<file path="config.mk">
export PLATFORM = asap7
export DESIGN_NAME = operand_fetch_flat
export DESIGN_NICKNAME = d
export VERILOG_FILES = /design/src/rtl/asm18_pkg.sv /design/src/rtl/operand_fetch_if.sv /design/src/rtl/reg_file.sv /design/src/rtl/operand_fetch.sv /design/src/flat_wrapper.sv
export SDC_FILE = /design/constraint.sdc
export NUM_CORES = 1
export LEC_CHECK = 0
export BUFFER_PORTS_ARGS = -buffer_cell BUFx2_ASAP7_75t_R
export CAP_MARGIN = 20
export CELL_PAD_IN_SITES_DETAIL_PLACEMENT = 0
export CELL_PAD_IN_SITES_GLOBAL_PLACEMENT = 1
export CORE_ASPECT_RATIO = 1.25
export CORE_MARGIN = 1
export CORE_UTILIZATION = 48
export CORNER = WC
export DETAILED_ROUTE_END_ITERATION = 6
export PLACE_DENSITY = 0.82
export SYNTH_ARGS = -nofsm -noshare
export SYNTH_HDL_FRONTEND = slang
export SYNTH_SLANG_ARGS = --single-unit
</file>
<file path="constraint.sdc">
# times in ps, capacitances in fF
create_clock -name clk -period 520 [get_ports clk]
set_clock_uncertainty 10 [all_clocks]
set_input_delay 26 -clock clk [delete_from_list [all_inputs] [get_ports clk]]
set_output_delay 26 -clock clk [all_outputs]
set_load 1 [all_outputs]
</file>
<file path="src/rtl/asm18_pkg.sv">
// Shared widths, ALU opcodes and the issue payload for the asm18 pipeline.
package asm18_pkg;

    localparam int unsigned WORD_SIZE     = 18;
    localparam int unsigned REG_ADDR_BITS = 3;
    localparam int unsigned OP_BITS       = 4;
    localparam int unsigned NREGS         = 2 ** REG_ADDR_BITS;

    localparam logic [OP_BITS-1:0] ALU_OP_REG0 = OP_BITS'(0);
    localparam logic [OP_BITS-1:0] ALU_OP_REG1 = OP_BITS'(1);
    localparam logic [OP_BITS-1:0] ALU_OP_ADD  = OP_BITS'(2);

    // Operands handed to the ALU, plus the destination carried to writeback.
    typedef struct packed {
        logic [OP_BITS-1:0]       op;
        logic [WORD_SIZE-1:0]     r0;
        logic [WORD_SIZE-1:0]     r1;
        logic [REG_ADDR_BITS-1:0] rd;
    } issue_t;

    // One-hot mask for a register index.
    function automatic logic [NREGS-1:0] reg_mask(input logic [REG_ADDR_BITS-1:0] idx);
        return NREGS'(1) << idx;
    endfunction

endpackage

</file>
<file path="src/rtl/operand_fetch_if.sv">
// Issue-stage bus: decoded instruction in, ALU operands out, writeback port.
// master = surrounding pipeline (decode, ALU, writeback); slave = operand_fetch.
interface operand_fetch_if;
    import asm18_pkg::*;

    logic                     in_valid;
    logic                     in_ready;
    logic [OP_BITS-1:0]       in_op;
    logic [REG_ADDR_BITS-1:0] in_ra;
    logic [REG_ADDR_BITS-1:0] in_rb;
    logic [REG_ADDR_BITS-1:0] in_rd;
    logic                     in_use_imm;
    logic [WORD_SIZE-1:0]     in_imm;

    logic                     out_valid;
    logic                     out_ready;
    logic [OP_BITS-1:0]       out_op;
    logic [WORD_SIZE-1:0]     out_r0;
    logic [WORD_SIZE-1:0]     out_r1;
    logic [REG_ADDR_BITS-1:0] out_rd;

    logic                     wb_en;
    logic [REG_ADDR_BITS-1:0] wb_addr;
    logic [WORD_SIZE-1:0]     wb_data;

    modport master (
        output in_valid, in_op, in_ra, in_rb, in_rd, in_use_imm, in_imm,
        input  in_ready,
        input  out_valid, out_op, out_r0, out_r1, out_rd,
        output out_ready,
        output wb_en, wb_addr, wb_data
    );

    modport slave (
        input  in_valid, in_op, in_ra, in_rb, in_rd, in_use_imm, in_imm,
        output in_ready,
        output out_valid, out_op, out_r0, out_r1, out_rd,
        input  out_ready,
        input  wb_en, wb_addr, wb_data
    );

endinterface

</file>
<file path="src/rtl/reg_file.sv">
// Register file: NREGS x WORD_SIZE, two async read ports, one sync write port,
// synchronous active-low clear. Register 0 always reads 0 and ignores writes.
//  clk, rst_n        clock, synchronous active-low clear
//  ra_addr/ra_data   read port A
//  rb_addr/rb_data   read port B
//  we/wa/wd          write port
module reg_file
    import asm18_pkg::*;
(
    input  logic                     clk,
    input  logic                     rst_n,
    input  logic [REG_ADDR_BITS-1:0] ra_addr,
    output logic [WORD_SIZE-1:0]     ra_data,
    input  logic [REG_ADDR_BITS-1:0] rb_addr,
    output logic [WORD_SIZE-1:0]     rb_data,
    input  logic                     we,
    input  logic [REG_ADDR_BITS-1:0] wa,
    input  logic [WORD_SIZE-1:0]     wd
);

    logic [WORD_SIZE-1:0] mem [NREGS];

    always_ff @(posedge clk) begin
        if (!rst_n) begin
            for (int unsigned i = 0; i < NREGS; i++) begin
                mem[i] <= '0;
            end
        end else if (we && (wa != '0)) begin
            mem[wa] <= wd;
        end
    end

    assign ra_data = (ra_addr == '0) ? '0 : mem[ra_addr];
    assign rb_data = (rb_addr == '0) ? '0 : mem[rb_addr];

endmodule

</file>
<file path="src/rtl/operand_fetch.sv">
// Operand fetch / issue stage ahead of the ALU. Reads sources with writeback
// bypass, blocks on pending writes via a scoreboard, and registers op/r0/r1/rd.
//  clk, rst_n  clock, synchronous active-low reset
//  bus         operand_fetch_if.slave: in_* instruction, out_* ALU operands,
//              wb_* register-file write port
module operand_fetch
    import asm18_pkg::*;
(
    input  logic           clk,
    input  logic           rst_n,
    operand_fetch_if.slave bus
);

    logic [WORD_SIZE-1:0] rf_a;
    logic [WORD_SIZE-1:0] rf_b;
    logic [NREGS-1:0]     pend;
    logic [NREGS-1:0]     pend_n;
    issue_t               out_q;
    issue_t               issue_d;
    logic                 out_valid_q;
    logic                 byp_a;
    logic                 byp_b;
    logic                 byp_d;
    logic                 hazard;
    logic                 issue;

    reg_file u_rf (
        .clk     (clk),
        .rst_n   (rst_n),
        .ra_addr (bus.in_ra),
        .ra_data (rf_a),
        .rb_addr (bus.in_rb),
        .rb_data (rf_b),
        .we      (bus.wb_en),
        .wa      (bus.wb_addr),
        .wd      (bus.wb_data)
    );

    // Writeback landing this cycle on a source or destination index.
    assign byp_a = bus.wb_en && (bus.wb_addr == bus.in_ra);
    assign byp_b = bus.wb_en && (bus.wb_addr == bus.in_rb);
    assign byp_d = bus.wb_en && (bus.wb_addr == bus.in_rd);

    // Operand select and hazard detection; index 0 never hazards or bypasses.
    always_comb begin
        issue_d    = '0;
        issue_d.op = bus.in_op;
        issue_d.rd = bus.in_rd;
        hazard     = 1'b0;

        if (bus.in_ra != '0) begin
            issue_d.r0 = byp_a ? bus.wb_data : rf_a;
            if (pend[bus.in_ra] && !byp_a) hazard = 1'b1;
        end

        if (bus.in_use_imm) begin
            issue_d.r1 = bus.in_imm;
        end else if (bus.in_rb != '0) begin
            issue_d.r1 = byp_b ? bus.wb_data : rf_b;
            if (pend[bus.in_rb] && !byp_b) hazard = 1'b1;
        end

        if ((bus.in_rd != '0) && pend[bus.in_rd] && !byp_d) hazard = 1'b1;
    end

    assign bus.in_ready = (!out_valid_q || bus.out_ready) && !hazard;
    assign issue        = bus.in_valid && bus.in_ready;

    // Scoreboard update: a set on issue overrides a same-cycle writeback clear.
    always_comb begin
        pend_n = pend;
        if (bus.wb_en) pend_n = pend_n & ~reg_mask(bus.wb_addr);
        if (issue && (bus.in_rd != '0)) pend_n = pend_n | reg_mask(bus.in_rd);
    end

    // Output register and scoreboard state.
    always_ff @(posedge clk) begin
        if (!rst_n) begin
            out_q       <= '0;
            out_valid_q <= 1'b0;
            pend        <= '0;
        end else begin
            pend <= pend_n;
            if (issue) begin
                out_q       <= issue_d;
                out_valid_q <= 1'b1;
            end else if (bus.out_ready) begin
                out_valid_q <= 1'b0;
            end
        end
    end

    assign bus.out_valid = out_valid_q;
    assign bus.out_op    = out_q.op;
    assign bus.out_r0    = out_q.r0;
    assign bus.out_r1    = out_q.r1;
    assign bus.out_rd    = out_q.rd;

endmodule

</file>
<file path="src/flat_wrapper.sv">
// flat-port wrapper written by rule: the top's interface ports become plain ports
module operand_fetch_flat import asm18_pkg::*;
  (clk, rst_n, bus_in_valid, bus_in_op, bus_in_ra, bus_in_rb, bus_in_rd, bus_in_use_imm, bus_in_imm, bus_in_ready, bus_out_valid, bus_out_op, bus_out_r0, bus_out_r1, bus_out_rd, bus_out_ready, bus_wb_en, bus_wb_addr, bus_wb_data);
  operand_fetch_if bus_i ();
  input  logic clk;
  input  logic rst_n;
  input wire logic [$bits(bus_i.in_valid)-1:0] bus_in_valid;
  input wire logic [$bits(bus_i.in_op)-1:0] bus_in_op;
  input wire logic [$bits(bus_i.in_ra)-1:0] bus_in_ra;
  input wire logic [$bits(bus_i.in_rb)-1:0] bus_in_rb;
  input wire logic [$bits(bus_i.in_rd)-1:0] bus_in_rd;
  input wire logic [$bits(bus_i.in_use_imm)-1:0] bus_in_use_imm;
  input wire logic [$bits(bus_i.in_imm)-1:0] bus_in_imm;
  output wire logic [$bits(bus_i.in_ready)-1:0] bus_in_ready;
  output wire logic [$bits(bus_i.out_valid)-1:0] bus_out_valid;
  output wire logic [$bits(bus_i.out_op)-1:0] bus_out_op;
  output wire logic [$bits(bus_i.out_r0)-1:0] bus_out_r0;
  output wire logic [$bits(bus_i.out_r1)-1:0] bus_out_r1;
  output wire logic [$bits(bus_i.out_rd)-1:0] bus_out_rd;
  input wire logic [$bits(bus_i.out_ready)-1:0] bus_out_ready;
  input wire logic [$bits(bus_i.wb_en)-1:0] bus_wb_en;
  input wire logic [$bits(bus_i.wb_addr)-1:0] bus_wb_addr;
  input wire logic [$bits(bus_i.wb_data)-1:0] bus_wb_data;
  assign bus_i.in_valid = bus_in_valid;
  assign bus_i.in_op = bus_in_op;
  assign bus_i.in_ra = bus_in_ra;
  assign bus_i.in_rb = bus_in_rb;
  assign bus_i.in_rd = bus_in_rd;
  assign bus_i.in_use_imm = bus_in_use_imm;
  assign bus_i.in_imm = bus_in_imm;
  assign bus_in_ready = bus_i.in_ready;
  assign bus_out_valid = bus_i.out_valid;
  assign bus_out_op = bus_i.out_op;
  assign bus_out_r0 = bus_i.out_r0;
  assign bus_out_r1 = bus_i.out_r1;
  assign bus_out_rd = bus_i.out_rd;
  assign bus_i.out_ready = bus_out_ready;
  assign bus_i.wb_en = bus_wb_en;
  assign bus_i.wb_addr = bus_wb_addr;
  assign bus_i.wb_data = bus_wb_data;
  operand_fetch u_core (.clk(clk), .rst_n(rst_n), .bus(bus_i));
endmodule
</file>
==> results.txt, run 1 <==
Class of the tightest hold or removal check: in -> reg. After the first detailed-routing iteration, the DRC count stood at 357. The logs give 1589 for the count of placed standard cells in the final layout, fillers left out and 178 for the clock sink count.

TritonCTS built the clock tree. Averaged over all synthesized cells, the footprint is 0.1200 sq um. Count of final hold-check violations: 0. Detailed routing placed a total of 439 um of wire on M4. Most used flip-flop cell after synthesis: DFFHQNx1_ASAP7_75t_R. The area added between synthesis and finish came out at 10.81%. Setup repair after global routing could not meet its margin everywhere.

After detailed routing, the wire length on M2 is 1510 um. Summing over every cut layer, the via total after detailed routing is 12910. Once the floorplan was initialized, standard cells occupied 48.42% of the core.

STA puts the critical path data required time at 484 ps. The endpoint identified for the worst register-to-register timing path is u_core.bus.out_r0[10]. The post-route netlist has 40.93% of its cells at a drive strength greater than 1. The number of pins with negative max-slew slack in the final report is 0, and the sum of routed wire length over all layers is 4365 um. For the area of the placeable core, the log shows 328.1 sq um.

Before antenna repair, the detailed router went through 4 iterations. The power per cell area came out at 4537 nW/um^2. By area the synthesized netlist is led by DFFHQNx1_ASAP7_75t_R 33%, BUFx2_ASAP7_75t_R 9.0%, NAND2x1_ASAP7_75t_R 6.6%, OA211x2_ASAP7_75t_R 5.9%, AO32x1_ASAP7_75t_R 5.8%. At the worst endpoint, the arrival time is 476 ps.

Row generation in the floorplan step produced 75 rows. The tools report the sum of M3 wire segment lengths after detailed routing as 2280 um. The peak supply drop was 3.148 mV; the clock-pin slew reported for the worst setup and hold paths after clock tree synthesis was 26 ps. The routed via count divided by cell count came out at 8.127.

The highest cell delay on the worst timing path is 87 ps, and the combined area of the multi-input logic cells is 83.49 sq um. The number of input and output port buffers inserted is 102, and the count of yosys warnings during synthesis is 1. Final estimated routing congestion in global placement: 0.6146.

By instance count, the leading cell after synthesis is BUFx2_ASAP7_75t_R. The tool flagged a number of max-cap violations equal to 0. Traced cell by cell, the critical path runs through BUFx3 -> NAND2x1 -> OA211x2 -> OA31x2 -> AOI22x1 -> AND3x2 -> BUFx3. 0 antenna diodes ended up in the layout.

The path depth of the worst reg2reg path is 9, and the cell count after synthesis is 1324. In this run the horizontal extent of the chip is 18.27 um. The run gives 1413 as the cell count after placement. Headroom to the max-slew limit came out at 16.42%.

Global routing used 12.57% of the available tracks. Dividing the detail-routed wire length by the instance count gives 2.747 um. Storage element area: 51.90 sq um. The detailed router used layers up to and including M7. The die area is 408.1 sq um. The worst hold path passes through 6 cells.

The category of the worst setup path capture point is an output port. The via count of the first global-routing pass was 11250. At the pin with the least slew margin, the transition time is 267.4 ps. Counting every net in the synthesized netlist gives 1382.

CTS built an H-tree with a depth of 4. Peak clock frequency supported by timing: 1953 MHz. Sorting the synthesized cells by how often they occur yields 196 x BUFx2_ASAP7_75t_R, 178 x DFFHQNx1_ASAP7_75t_R, 175 x INVx1_ASAP7_75t_R. The tools report the source of the worst hold timing path as bus_in_imm[15]. The tools report the count of different cell masters after synthesis as 34.

The worst setup path is of the reg -> out kind. The flow ran to the end, and the final reports show no timing, DRC or antenna violations. The ratio of final minimum period to clock period is 98.45%.

By instance count, the cell type seen most on the critical path is BUFx3_ASAP7_75t_R. In this run the static leakage power is 2126 nW. The mapped netlist covers 158.8 sq um. The die is 22.34 um tall. Of all flip-flops after synthesis, the portion carrying an async set or reset was 0%. The slowest stage of the critical path belongs to the cell DFFHQNx1_ASAP7_75t_R. Of all cell types, the one taking the most synthesized area is DFFHQNx1_ASAP7_75t_R. Entering global routing, the biggest net connects 85 pins.

The net count reported at finish was 1486; the HPWL after detailed placement was 2739 um. The worst path needs 511.9 ps of the cycle, external delays included. Adding up every negative setup slack in the final design gives 0 ps.

Maximum fanout encountered on the critical timing path: 4. The first global-routing pass estimated 6440 um of wire. Summing the sequential cell areas from Yosys gives 32.68% of the chip area. For the top-level I/O count, the log shows 103. In this run the clock root is driven by a BUFx4_ASAP7_75t_R. The number of remaining DRC errors is 0, and the number of fillers in the final layout is 1755.

The tools report the critical register-to-register path startpoint as u_core.pend[7]. The number of buffers on the longest clock path is 2, and the number of setup violations in the final report is 0. The clock network latency to the later pin of the worst-skew pair is 130 ps. The share of the synthesized area in the top cell type was 32.68%; the leftover overflow at the end of global routing was 0. The run gives 17 as the number of buffers created by CTS. For hold timing, the worst endpoint is u_core.bus.out_r1[15].

Minimum setup slack among reg-to-reg paths: 27 ps. The worst setup path is launched from a flop. Total of flip-flops plus latches after synthesis: 178.

The detail route stage leaves a number of antenna-violating nets equal to 0.
## kinds of logic after synthesis
logic type	count (synthesis)	synth area share (%)
AO/OA/AOI/OAI	419	32.82
AND/OR/NAND/NOR	332	18.83
flip-flops	178	32.68
XOR/XNOR	9	0.9088
buffers and inverters	386	14.77
## state kept, by name, summed over array words and instances, names as in the netlist
name,count
u_core.pend,8
u_core.bus.out_r1,18
u_core.bus.out_op,4
u_core.u_rf.mem,126
u_core.bus.out_r0,18
u_core.bus.out_valid,1
u_core.bus.out_rd,3
## routing by layer
layer | GRT usage [%] | vias up
M7 | 0.09594 | -
M6 | 0.01518 | 3
M5 | 3.043 | 5
M4 | 2.435 | 135
M3 | 27.58 | 956
M2 | 27.49 | 7025
M1 | - | 4790
## cells in the final DEF, fill, tap and decap left out, types with 2 or more instances in the layout
cell type	instances
BUFx2_ASAP7_75t_R	270
DFFHQNx1_ASAP7_75t_R	178
INVx1_ASAP7_75t_R	175
NAND2x1_ASAP7_75t_R	119
AND2x2_ASAP7_75t_R	92
OA211x2_ASAP7_75t_R	81
AO32x1_ASAP7_75t_R	79
AO21x1_ASAP7_75t_R	66
OR3x1_ASAP7_75t_R	43
OA21x2_ASAP7_75t_R	37
AO22x1_ASAP7_75t_R	36
AND4x1_ASAP7_75t_R	23
AOI21x1_ASAP7_75t_R	23
AND3x1_ASAP7_75t_R	19
NOR2x1_ASAP7_75t_R	19
OAI21x1_ASAP7_75t_R	19
AO221x1_ASAP7_75t_R	19
AOI221x1_ASAP7_75t_R	18
AO31x2_ASAP7_75t_R	18
BUFx10_ASAP7_75t_R	18
OA33x2_ASAP7_75t_R	17
BUFx3_ASAP7_75t_R	13
AND5x1_ASAP7_75t_R	7
BUFx6f_ASAP7_75t_R	7
XOR2x2_ASAP7_75t_R	6
BUFx5_ASAP7_75t_R	5
OR4x1_ASAP7_75t_R	3
XNOR2x2_ASAP7_75t_R	3
NAND3x1_ASAP7_75t_R	3
BUFx24_ASAP7_75t_R	3
INVx3_ASAP7_75t_R	3
OA31x2_ASAP7_75t_R	2
AO222x2_ASAP7_75t_R	2
OR2x2_ASAP7_75t_R	2
BUFx4_ASAP7_75t_R	2
INVx5_ASAP7_75t_R	2
## layout make-up
cell class | count | share of cell area [%]
well taps | 150 | 2.485
clock inverters | 7 | 0.4887
inverters | 175 | 4.349
flip-flops and latches | 178 | 29.49
multi-input cells | 760 | 47.43
repair buffers | 296 | 12.80
clock buffers | 23 | 2.957
## what timing repair did
action / CTS / global route
setup endpoints to repair: 1 / 1
pin swaps: 1 / 1
endpoints found under the hold margin: 160 / 6
resized for setup: 0 / 2
hold buffers: 140 / 3
setup buffers: 2 / 1
## worst max-delay path, delay by kind of cell, from the launching register on
family                 cells  cell delay [ps]
buffers and inverters      2               69
AOI/OAI and AO/OA          3              120
and+or+nand+nor            2               69
DFF                        1               87
## stage by stage
| step | setup slack (ps) | area (sq um) | utilization, % | total power, mW | hold WS (ps) |
|---|---|---|---|---|---|
| final | 8.058 | 176.0 | 53.65 | 0.7986 | 2.716 |
| after floorplan | 45.37 | 158.8 | - | 0.4682 | 27.45 |
| after global placement | 41.33 | 159.3 | 48.55 | 0.4944 | 70.94 |
| after global routing | -5.220 | 176.0 | 53.65 | 0.8147 | 0.8692 |
| after detailed placement | 34.18 | 159.3 | 48.55 | 0.4947 | 71.03 |
| after CTS | 1.986 | 175.7 | 53.56 | 0.7974 | 0.04083 |
## power breakdown
part / switching, mW / leakage (nW) / internal [mW] / total, mW
combinational: 0.0842 / 1550 / 0.0745 / 0.160
sequential: 0.00513 / 456 / 0.335 / 0.340
clock: 0.125 / 120 / 0.173 / 0.298
total: 0.215 / 2130 / 0.582 / 0.799
## how the worst max path moves through the flow
stage	end	startpoint	slack, ps
after floorplan	u_core.bus.out_op[0]	bus_in_rb[2]	45
after global placement	u_core.bus.out_r0[15]	bus_in_rb[0]	41
after detailed placement	u_core.bus.out_r0[10]	bus_in_rb[0]	34
after CTS	bus_in_ready	u_core.pend[7]	2
after global routing	bus_in_ready	u_core.pend[7]	-5
final	bus_in_ready	u_core.pend[7]	8
No activity file was read; power rests on OpenSTA's default activity.
==> run 2, diff against run 1 <==
--- a/config.mk
+++ b/config.mk
@@ -5,16 +5,17 @@
 export SDC_FILE = /design/constraint.sdc
 export NUM_CORES = 1
 export LEC_CHECK = 0
+export ABC_AREA = 1
 export BUFFER_PORTS_ARGS = -buffer_cell BUFx2_ASAP7_75t_R
 export CAP_MARGIN = 20
 export CELL_PAD_IN_SITES_DETAIL_PLACEMENT = 0
 export CELL_PAD_IN_SITES_GLOBAL_PLACEMENT = 1
 export CORE_ASPECT_RATIO = 1.25
 export CORE_MARGIN = 1
-export CORE_UTILIZATION = 48
+export CORE_UTILIZATION = 40
 export CORNER = WC
 export DETAILED_ROUTE_END_ITERATION = 6
-export PLACE_DENSITY = 0.82
+export PLACE_DENSITY = 0.7
 export SYNTH_ARGS = -nofsm -noshare
 export SYNTH_HDL_FRONTEND = slang
 export SYNTH_SLANG_ARGS = --single-unit
==> constraint.sdc (replaced) <==
# times in ps, capacitances in fF
create_clock -name clk -period 601 [get_ports clk]
set_clock_uncertainty 10 [all_clocks]
set_input_delay 30.05 -clock clk [delete_from_list [all_inputs] [get_ports clk]]
set_output_delay 30.05 -clock clk [all_outputs]
set_load 1 [all_outputs]
==> run 2 against run 1 <==
Against the previous run:
- flip-flop and latch count is the same
- first-iteration DRC count shrank 49%
- routed wire length is 6.0% higher
- global-route usage shrank 1.9 points
- non-clock buffer count down 64
- design area grew 7.9%
- die area rose by 30%
- critical endpoint unchanged
- largest power group is now the clock network
==> results.txt, run 2 <==
The minimum setup slack among reg-to-reg paths was 118 ps (was 27 ps); the clock network latency to the later pin of the worst-skew pair was 115 ps (was 130 ps). The run gives 529.9 sq um (was 408.1 sq um) as the die area. Global router's overall resource usage: 10.66% (was 12.57%). The logs give 1535 (was 1382) for the post-synthesis net count and 0 (unchanged) for the number of setup violations in the final report. Number of antenna cells inserted: 0 (unchanged). Critical register-to-register path startpoint: u_core.pend[7] (unchanged). The total of flip-flops plus latches after synthesis was 178 (unchanged). Cell with the most instances after synthesis: INVx1_ASAP7_75t_R (was BUFx2_ASAP7_75t_R). The tools report the combined area of the multi-input logic cells as 97.74 sq um (was 83.49 sq um). The class of the tightest hold or removal check was in -> reg (unchanged).

The number of fillers in the final layout was 2201 (was 1755). The share of the synthesized area in the top cell type came out at 29.40% (was 32.68%). The via count of the first global-routing pass was 11670 (was 11250); the die extent in y was 25.49 um (was 22.34 um). Setup repair after global routing left no endpoint under its margin.

Cell taking the most area after synthesis: DFFHQNx1_ASAP7_75t_R (unchanged). The HPWL after detailed placement came out at 3100 um (was 2739 um). The routed via count divided by cell count was 7.717 (was 8.127).

Biggest area contributors in the synthesized netlist: DFFHQNx1_ASAP7_75t_R 29%, OAI21x1_ASAP7_75t_R 11%, AOI21x1_ASAP7_75t_R 8.6%, BUFx2_ASAP7_75t_R 7.6%, NAND2x1_ASAP7_75t_R 6.6% (was DFFHQNx1_ASAP7_75t_R 33%, BUFx2_ASAP7_75t_R 9.0%, NAND2x1_ASAP7_75t_R 6.6%, OA211x2_ASAP7_75t_R 5.9%, AO32x1_ASAP7_75t_R 5.8%). For the area of the placeable core, the log shows 435.1 sq um (was 328.1 sq um). The data arrival time at the worst-slack endpoint is 529 ps (was 476 ps). The cell area after technology mapping was 176.5 sq um (was 158.8 sq um). The run gives 561 ps (was 484 ps) as the data required time at the worst endpoint.

The area added between synthesis and finish came out at 7.581% (was 10.81%). The mean routed wirelength per cell came out at 2.718 um (was 2.747 um). The number of design-rule violations left by the first detailed-router iteration came out at 183 (was 357). The maximum fanout encountered on the critical timing path is 17 (was 4). Async set-reset flop share out of synthesis: 0% (unchanged).

The tools report the launching instance or port of the critical path as u_core.pend[7] (unchanged). The clock-pin slew reported for the worst setup and hold paths after clock tree synthesis is 21 ps (was 26 ps), and the average cell area after synthesis is 0.1195 sq um (was 0.1200 sq um). Critical path class: reg -> out (unchanged). The clock sink count is 178 (unchanged), and the number of input and output port buffers inserted is 102 (unchanged). Most used flip-flop cell after synthesis: DFFHQNx1_ASAP7_75t_R (unchanged). The H-tree depth was 4 (unchanged).

The max-cap check violation count is 0 (unchanged), and the number of buffers on the longest clock path is 2 (unchanged). The tools report the count of placed standard cells in the final layout, fillers left out as 1702 (was 1589). For the cell count after placement, the log shows 1587 (was 1413).

The run gives 1818 um (was 1510 um) as the M2 layer wirelength in the final routing. Top layer used by detailed routing: M5 (was M7). Power per cell area: 4007 nW/um^2 (was 4537 nW/um^2). The peak supply drop is 1.977 mV (was 3.148 mV), and the ratio of final minimum period to clock period is 94.67%. Endpoint of the worst setup timing path: bus_in_ready (unchanged). The destination of the worst register-to-register timing path was u_core.bus.out_r1[6] (was u_core.bus.out_r0[10]). For the number of pins with negative max-slew slack in the final report, the log shows 0 (unchanged). The total negative slack was 0 ps (unchanged). The leftover overflow at the end of global routing came out at 0 (unchanged). Path depth of the worst reg2reg path: 10 (was 9). The run finished with clean final reports. Most used standard cells in the synthesized netlist: 214 x INVx1_ASAP7_75t_R, 184 x BUFx2_ASAP7_75t_R, 178 x DFFHQNx1_ASAP7_75t_R (was 196 x BUFx2_ASAP7_75t_R, 178 x DFFHQNx1_ASAP7_75t_R, 175 x INVx1_ASAP7_75t_R).

The logs give 2125 nW (was 2126 nW) for the leakage power and 0 (unchanged) for the number of remaining DRC errors. For the count of different cell masters after synthesis, the log shows 34 (unchanged). The number of buffers inserted to repair setup after CTS is 0 (was 2), and the clock period minus worst slack is 569.0 ps.

The run gives 352 um (was 439 um) as the M4 wirelength from detailed routing. The sort of element at the start of the critical path is a flop (unchanged). TritonCTS built the clock tree. The tools report the category of the worst setup path capture point as an output port (unchanged). The run gives 17 (unchanged) as the number of buffers created by CTS. The number of flip-flops in the largest register came out at 126 (unchanged). The tools report the source of the worst hold timing path as bus_in_rd[1] (was bus_in_imm[15]). Commonest non-fill, non-tap cells in the layout: 212 x INVx1_ASAP7_75t_R, 211 x BUFx2_ASAP7_75t_R, 178 x DFFHQNx1_ASAP7_75t_R, 159 x OAI21x1_ASAP7_75t_R, 133 x NAND2x1_ASAP7_75t_R (was 270 x BUFx2_ASAP7_75t_R, 178 x DFFHQNx1_ASAP7_75t_R, 175 x INVx1_ASAP7_75t_R, 119 x NAND2x1_ASAP7_75t_R, 92 x AND2x2_ASAP7_75t_R). The logs give 4 (unchanged) for the number of optimization iterations in the first detailed-route pass and 0 (unchanged) for the count of final hold-check violations. The number of cell rows was 86 (was 75).

The fraction of final layout cells sized beyond drive strength 1 was 23.73% (was 40.93%). The top-level I/O count was 103 (unchanged). Sum of routed wire length over all layers: 4626 um (was 4365 um). The number of nets still failing antenna checks after routing came out at 0 (unchanged).

The leading cell type in the layout, fill and taps excluded was INVx1_ASAP7_75t_R (was BUFx2_ASAP7_75t_R). The run gives 91 (was 85) as the maximum number of pins on one net before global-route repair. The net count reported at finish was 1575 (was 1486); the peak clock frequency supported by timing was 1757 MHz. For the initial core utilization, the log shows 40.58% (was 48.42%). The horizontal die dimension is 20.79 um (was 18.27 um). The tools report the storage element area as 51.90 sq um (unchanged).

The sum of M3 wire segment lengths after detailed routing was 2397 um (was 2280 um); the count of yosys warnings during synthesis was 1 (unchanged). First-pass GRT wire length: 6930 um (was 6440 um). The proportion of synthesized chip area in sequential cells was 29.40% (was 32.68%). The cell at the root of the clock tree was BUFx8_ASAP7_75t_R (was BUFx4_ASAP7_75t_R). The utilization after layout is 43.65% (was 53.65%), and the worst-margin pin slew is 279.8 ps (was 267.4 ps). Via count: 13130 (was 12910). For the relative max-transition margin, the log shows 12.57% (was 16.42%).

The register name with the most flops was u_core.u_rf.mem (unchanged). The run gives 1477 (was 1324) as the cell count after synthesis. The final estimated routing congestion in global placement came out at 0.5771 (was 0.6146).
-- run 2: cell types whose count changed after synthesis, moves of 19 or more --
cell and change:
AND2x2_ASAP7_75t_R -89, AND4x1_ASAP7_75t_R -21, AO21x1_ASAP7_75t_R +20, AO221x1_ASAP7_75t_R -19, AOI21x1_ASAP7_75t_R +107, INVx1_ASAP7_75t_R +39
NAND3x1_ASAP7_75t_R +21, NAND3x2_ASAP7_75t_R +20, NOR2x1_ASAP7_75t_R +31, NOR3x1_ASAP7_75t_R +19, OA211x2_ASAP7_75t_R -81, OAI21x1_ASAP7_75t_R +140
-- run 2: kinds of logic after synthesis --
family / Yosys count / share of synthesized area, %
compound gates: 559 / 35.49
flops: 178 / 29.40
xor+xnor: 9 / 0.8176
buf+inv: 433 / 15.24
simple gates: 298 / 19.05
-- run 2: worst min path at each step --
stage,end,cells after the start
floorplan,u_core.u_rf.mem[1][0],1
global placement,u_core.bus.out_op[1],3
detailed placement,u_core.bus.out_op[1],3
CTS,u_core.bus.out_r1[0],4
global route,u_core.pend[0],3
finish,u_core.bus.out_rd[1],4
-- run 2: metrics by stage --
stage | setup slack, ps | instance area, sq um | power, mW | hold slack [ps]
after detailed placement | 114.2 | 176.3 | 0.4479 | 68.54
final | 32.01 | 189.9 | 0.7611 | 2.659
after global placement | 116.7 | 176.3 | 0.4476 | 67.68
after global routing | 7.967 | 189.9 | 0.7802 | 2.962
after CTS | 12.42 | 189.9 | 0.7634 | 0.1402
after floorplan | 190.8 | 176.5 | 0.4239 | 31.50
-- run 2: worst max-delay path: stages (launching register included) --
cell and delay (ps):
DFFHQNx1_ASAP7_75t_R 106, NOR2x1_ASAP7_75t_R 35, OAI21x1_ASAP7_75t_R 24, AOI21x1_ASAP7_75t_R 19
OAI21x1_ASAP7_75t_R 29, OAI21x1_ASAP7_75t_R 31, NOR2x2_ASAP7_75t_R 34, BUFx6f_ASAP7_75t_R 69
BUFx2_ASAP7_75t_R 52
-- run 2: what timing repair did --
action	4_1_cts	5_1_grt
endpoints found under the setup margin	0	1
hold endpoints to repair	164	0
resized for setup	0	1
hold buffers	83	0
-- run 2: final cells by class --
type	count	share of cell area (%)
clock inverters	5	0.2073
repair buffers	232	9.381
well taps	172	2.641
inverters	222	5.235
flip-flops and latches	178	27.33
clock buffers	27	3.746
multi-input cells	866	51.46
-- run 2: power by group --
part | internal (mW) | switching, mW
Clock | 0.198 | 0.116
Sequential | 0.290 | 0.00352
Combinational | 0.0538 | 0.0980
-- run 2: metal layers --
metal	track usage, %	up-vias
M4	1.990	54
M3	23.04	679
M6	0	0
M1	-	4961
M5	1.723	0
M7	0	-
M2	24.56	7440
==> run 3, diff against run 2 <==
--- a/config.mk
+++ b/config.mk
@@ -18,4 +18,6 @@
 export PLACE_DENSITY = 0.7
 export SYNTH_ARGS = -nofsm -noshare
 export SYNTH_HDL_FRONTEND = slang
+export SYNTH_HIERARCHICAL = 1
+export SYNTH_MINIMUM_KEEP_SIZE = 0
 export SYNTH_SLANG_ARGS = --single-unit
==> constraint.sdc (replaced) <==
# times in ps, capacitances in fF
create_clock -name clk -period 535 [get_ports clk]
set_clock_uncertainty 10 [all_clocks]
set_input_delay 26.75 -clock clk [delete_from_list [all_inputs] [get_ports clk]]
set_output_delay 26.75 -clock clk [all_outputs]
set_load 1 [all_outputs]
==> run 3 against run 2 <==
Against the previous run:
- routed wire length grew 4.0%
- clock power grew 23%
- cell count grew 11%
- first-iteration DRC count shrank 26%
- die area grew 6.5%
- global-route usage shrank 0.36 points
- flip-flop and latch count is the same
- register-to-register slack lost 85 ps
- combinational power grew 20%
- clock-buffer cell count shrank 2
- worst hold slack gained 2.3 ps
- largest cell class unchanged
==> results.txt, run 3 <==
The run finished with clean final reports. Class of the tightest hold or removal check: in -> reg (unchanged). Fraction of final layout cells sized beyond drive strength 1: 24.00% (was 23.73%).

After layout, the minimum clock period comes to 516.4 ps. The maximum number of pins on one net before global-route repair was 61 (was 91); the worst-margin pin slew was 239.9 ps (was 279.8 ps). The most used flip-flop cell after synthesis is DFFHQNx1_ASAP7_75t_R (unchanged). Buffers plus inverters on the worst setup path: 2 (unchanged).

The cell taking the most area after synthesis is DFFHQNx1_ASAP7_75t_R (unchanged). The H-tree depth is 4 (unchanged). The proportion of synthesized chip area in sequential cells came out at 27.43% (was 29.40%). For the number of buffers on the longest clock path, the log shows 2 (unchanged). The die extent in y is 26.32 um (was 25.49 um). The cell area after technology mapping is 189.2 sq um (was 176.5 sq um), and the number of setup violations in the final report is 0 (unchanged). The run gives 34 (was 1) as the count of yosys warnings during synthesis.

The sort of element at the start of the critical path was a flop (unchanged). Setup repair after global routing left no endpoint under its margin. The highest cell delay on the worst timing path is 110 ps (was 106 ps), and the net count reported at finish is 1753 (was 1575). Category of the worst setup path capture point: an output port (unchanged). The clock-pin slew reported for the worst setup and hold paths after clock tree synthesis was 22 ps (was 21 ps).

For the post-synthesis net count, the log shows 1617 (was 1535). The tools report the relative max-transition margin as 25.02% (was 12.57%). The average cell area after synthesis works out to 0.1214 sq um (was 0.1195 sq um). The number of cell rows came out at 89 (was 86). The cell with the most instances after synthesis is OAI21x1_ASAP7_75t_R (was INVx1_ASAP7_75t_R). The number of buffers created by CTS is 17 (unchanged). The count of final hold-check violations was 0 (unchanged); the routed via count divided by cell count was 7.223 (was 7.717). Commonest non-fill, non-tap cells in the layout: 291 x OAI21x1_ASAP7_75t_R, 221 x BUFx2_ASAP7_75t_R, 178 x DFFHQNx1_ASAP7_75t_R, 171 x INVx1_ASAP7_75t_R, 159 x NAND2x1_ASAP7_75t_R (was 212 x INVx1_ASAP7_75t_R, 211 x BUFx2_ASAP7_75t_R, 178 x DFFHQNx1_ASAP7_75t_R, 159 x OAI21x1_ASAP7_75t_R, 133 x NAND2x1_ASAP7_75t_R).

Cell count after synthesis: 1559 (was 1477). Timing would allow up to 1936 MHz. The HPWL after detailed placement was 3406 um (was 3100 um); the count of different cell masters after synthesis was 32 (was 34). The leftover overflow at the end of global routing was 0 (unchanged).

Crit path cell chain: NAND2x1 -> NAND2x1 -> AOI21x1 -> OAI21x1 -> NAND2x2 -> NOR2x2 -> BUFx12f -> BUFx2 (was NOR2x1 -> OAI21x1 -> AOI21x1 -> OAI21x1 -> OAI21x1 -> NOR2x2 -> BUFx6f -> BUFx2). Cell at the root of the clock tree: BUFx8_ASAP7_75t_R (unchanged). TritonCTS built the clock tree. The mean routed wirelength per cell is 2.550 um (was 2.718 um), and the via count is 13620 (was 13130).

The logs give 103 (unchanged) for the top-level I/O count and 0 (unchanged) for the number of antenna cells inserted. The clock sink count came out at 178 (unchanged). The family of cells with the greatest summed delay on the critical path was simple AND/OR/NAND/NOR gates (was buffers and inverters). The logs give 4809 um (was 4626 um) for the sum of routed wire length over all layers and 118 ps (was 115 ps) for the clock network latency to the later pin of the worst-skew pair.

For the die area, the log shows 564.5 sq um (was 529.9 sq um). The first-pass GRT wire length is 7263 um (was 6930 um), and the area added between synthesis and finish is 11.53% (was 7.581%). Register name with the most flops: u_core/u_rf/mem (was u_core.u_rf.mem). The total negative slack was 0 ps (unchanged); the number of nets still failing antenna checks after routing was 0 (unchanged). The number of input and output port buffers inserted works out to 102 (unchanged).

Biggest area contributors in the synthesized netlist: DFFHQNx1_ASAP7_75t_R 27%, OAI21x1_ASAP7_75t_R 18%, NAND3x1_ASAP7_75t_R 11%, NAND2x1_ASAP7_75t_R 7.4%, AOI21x1_ASAP7_75t_R 7.0% (was DFFHQNx1_ASAP7_75t_R 29%, OAI21x1_ASAP7_75t_R 11%, AOI21x1_ASAP7_75t_R 8.6%, BUFx2_ASAP7_75t_R 7.6%, NAND2x1_ASAP7_75t_R 6.6%). The async set-reset flop share out of synthesis is 0% (unchanged). The slowest cell on the critical path was DFFHQNx1_ASAP7_75t_R (unchanged).

The run gives 498 ps (was 561 ps) as the data required time at the worst endpoint. Share of the synthesized area in the top cell type: 27.43% (was 29.40%). The leading cell type in the layout, fill and taps excluded was OAI21x1_ASAP7_75t_R (was INVx1_ASAP7_75t_R). For the number of optimization iterations in the first detailed-route pass, the log shows 4 (unchanged).

Global router's overall resource usage: 10.31% (was 10.66%). The run gives 903.2 uW (was 761.1 uW) as the total power draw. The number of flip-flops in the largest register was 126 (unchanged).

The maximum fanout encountered on the critical timing path came out at 25 (was 17). The run gives 135 (was 183) as the number of design-rule violations left by the first detailed-router iteration. The tools report the area of the placeable core as 465.8 sq um (was 435.1 sq um). The final estimated routing congestion in global placement was 0.5774 (was 0.5771); the data arrival time at the worst-slack endpoint was 480 ps (was 529 ps). Most used standard cells in the synthesized netlist: 291 x OAI21x1_ASAP7_75t_R, 178 x DFFHQNx1_ASAP7_75t_R, 172 x INVx1_ASAP7_75t_R (was 214 x INVx1_ASAP7_75t_R, 184 x BUFx2_ASAP7_75t_R, 178 x DFFHQNx1_ASAP7_75t_R). In the finished design, the share of the clock period the worst path needs comes to 96.53%.

The logs give 0 (unchanged) for the number of pins with negative max-slew slack in the final report and 40.62% (was 40.58%) for the initial core utilization. Critical path class: reg -> out (unchanged). The run gives 0 (unchanged) as the max-cap check violation count.

Power per cell area: 4280 nW/um^2 (was 4007 nW/um^2). The dominant cell type by count on the critical path was NAND2x1_ASAP7_75t_R (was OAI21x1_ASAP7_75t_R). The number of remaining DRC errors was 0 (unchanged); the peak supply drop was 1.793 mV (was 1.977 mV). The horizontal die dimension was 21.45 um (was 20.79 um). The total of flip-flops plus latches after synthesis is 178 (unchanged).

The tools report the via count of the first global-routing pass as 12550 (was 11670). The leakage power was 2514 nW (was 2125 nW). Number of fillers in the final layout: 2502 (was 2201).
-- run 3: cell types whose count changed in the layout (fill, tap and decap cells not counted), sizes merged, moves of 31 or more --
cell and change:
OAI21 +132, NOR2 +57, AND3 +31, INV -34, OA21 -52, AO32 -90, AND2 +72, NAND3 +90
OR3 -33
-- run 3: power by group --
part	leakage (nW)	internal [mW]	switching (mW)
sequential	456	0.326	0.00653
combinational	1880	0.0667	0.116
clock	176	0.242	0.144
-- run 3: repair_timing --
item | 4_1_cts | 5_1_grt
resized for setup | 1 | 0
setup endpoints to repair | 1 | 1
hold endpoints to repair | 160 | 0
setup buffers | 3 | 2
hold buffers | 84 | 0
pin swaps | 1 | 4
-- run 3: final timing paths --
kind	from	to	slack (ps)	depth (start not counted)
max	u_core/pend[1]	bus_in_ready	19	8
min	bus_wb_data[17]	u_core/u_rf/mem[6][17]	5	4
max reg2reg	u_core/pend[1]	u_core/bus.out_rd[2]	33	10
min reg2reg	u_core/u_rf/mem[1][16]	u_core/u_rf/mem[1][16]	67	1
-- run 3: metal layers --
layer  vias to the layer above  wire length, um  global-route usage, %
M7                           -                0                      0
M6                           0                0                      0
M5                           0               51                  1.602
M4                          38              290                  1.801
M3                         518             2502                  22.32
M2                        7690             1964                  23.85
M1                        5377                -                      -
-- run 3: layout make-up --
| cell class | instances | area [sq um] | share of cell area, % |
|---|---|---|---|
| clock inverters | 7 | 1.239 | 0.5873 |
| inverters | 188 | 8.646 | 4.097 |
| flip-flops and latches | 178 | 51.90 | 24.60 |
| multi-input cells | 1057 | 116.6 | 55.25 |
| repair buffers | 253 | 20.03 | 9.494 |
| well taps | 178 | 5.190 | 2.460 |
| clock buffers | 25 | 7.421 | 3.517 |
-- run 3: cell families (layout without fill, tap and decap cells) --
| logic type | after synthesis | count (layout) | synth area share (%) |
|---|---|---|---|
| buf+inv | 324 | 473 | 10.95 |
| simple gates | 522 | 522 | 29.69 |
| xor+xnor | 5 | 5 | 0.4238 |
| flops | 178 | 178 | 27.43 |
| compound gates | 530 | 530 | 31.50 |
-- run 3: stage by stage --
stage	worst slack [ps]	instances	util (%)	instance area, sq um	hold slack [ps]
3_3_place_gp	45.96	1765	42.00	195.7	60.60
4_1_cts	8.415	1884	45.27	210.9	1.822
6_report	18.57	1886	45.30	211.0	5.006
5_1_grt	1.067	1886	45.30	211.0	3.037
3_5_place_dp	39.98	1765	42.00	195.7	60.99
2_1_floorplan	129.6	1559	-	189.2	30.93
-- run 3: worst reg2reg max path, stage delays in order (launching register included) --
cell	delay (ps)
DFFHQNx1_ASAP7_75t_R	110
NOR2x1_ASAP7_75t_R	38
AOI21x1_ASAP7_75t_R	26
NAND2x1_ASAP7_75t_R	18
AOI21x1_ASAP7_75t_R	20
OAI21x1_ASAP7_75t_R	28
BUFx2_ASAP7_75t_R	41
NOR3x2_ASAP7_75t_R	74
BUFx3_ASAP7_75t_R	69
NAND2x1_ASAP7_75t_R	21
AOI21x1_ASAP7_75t_R	18
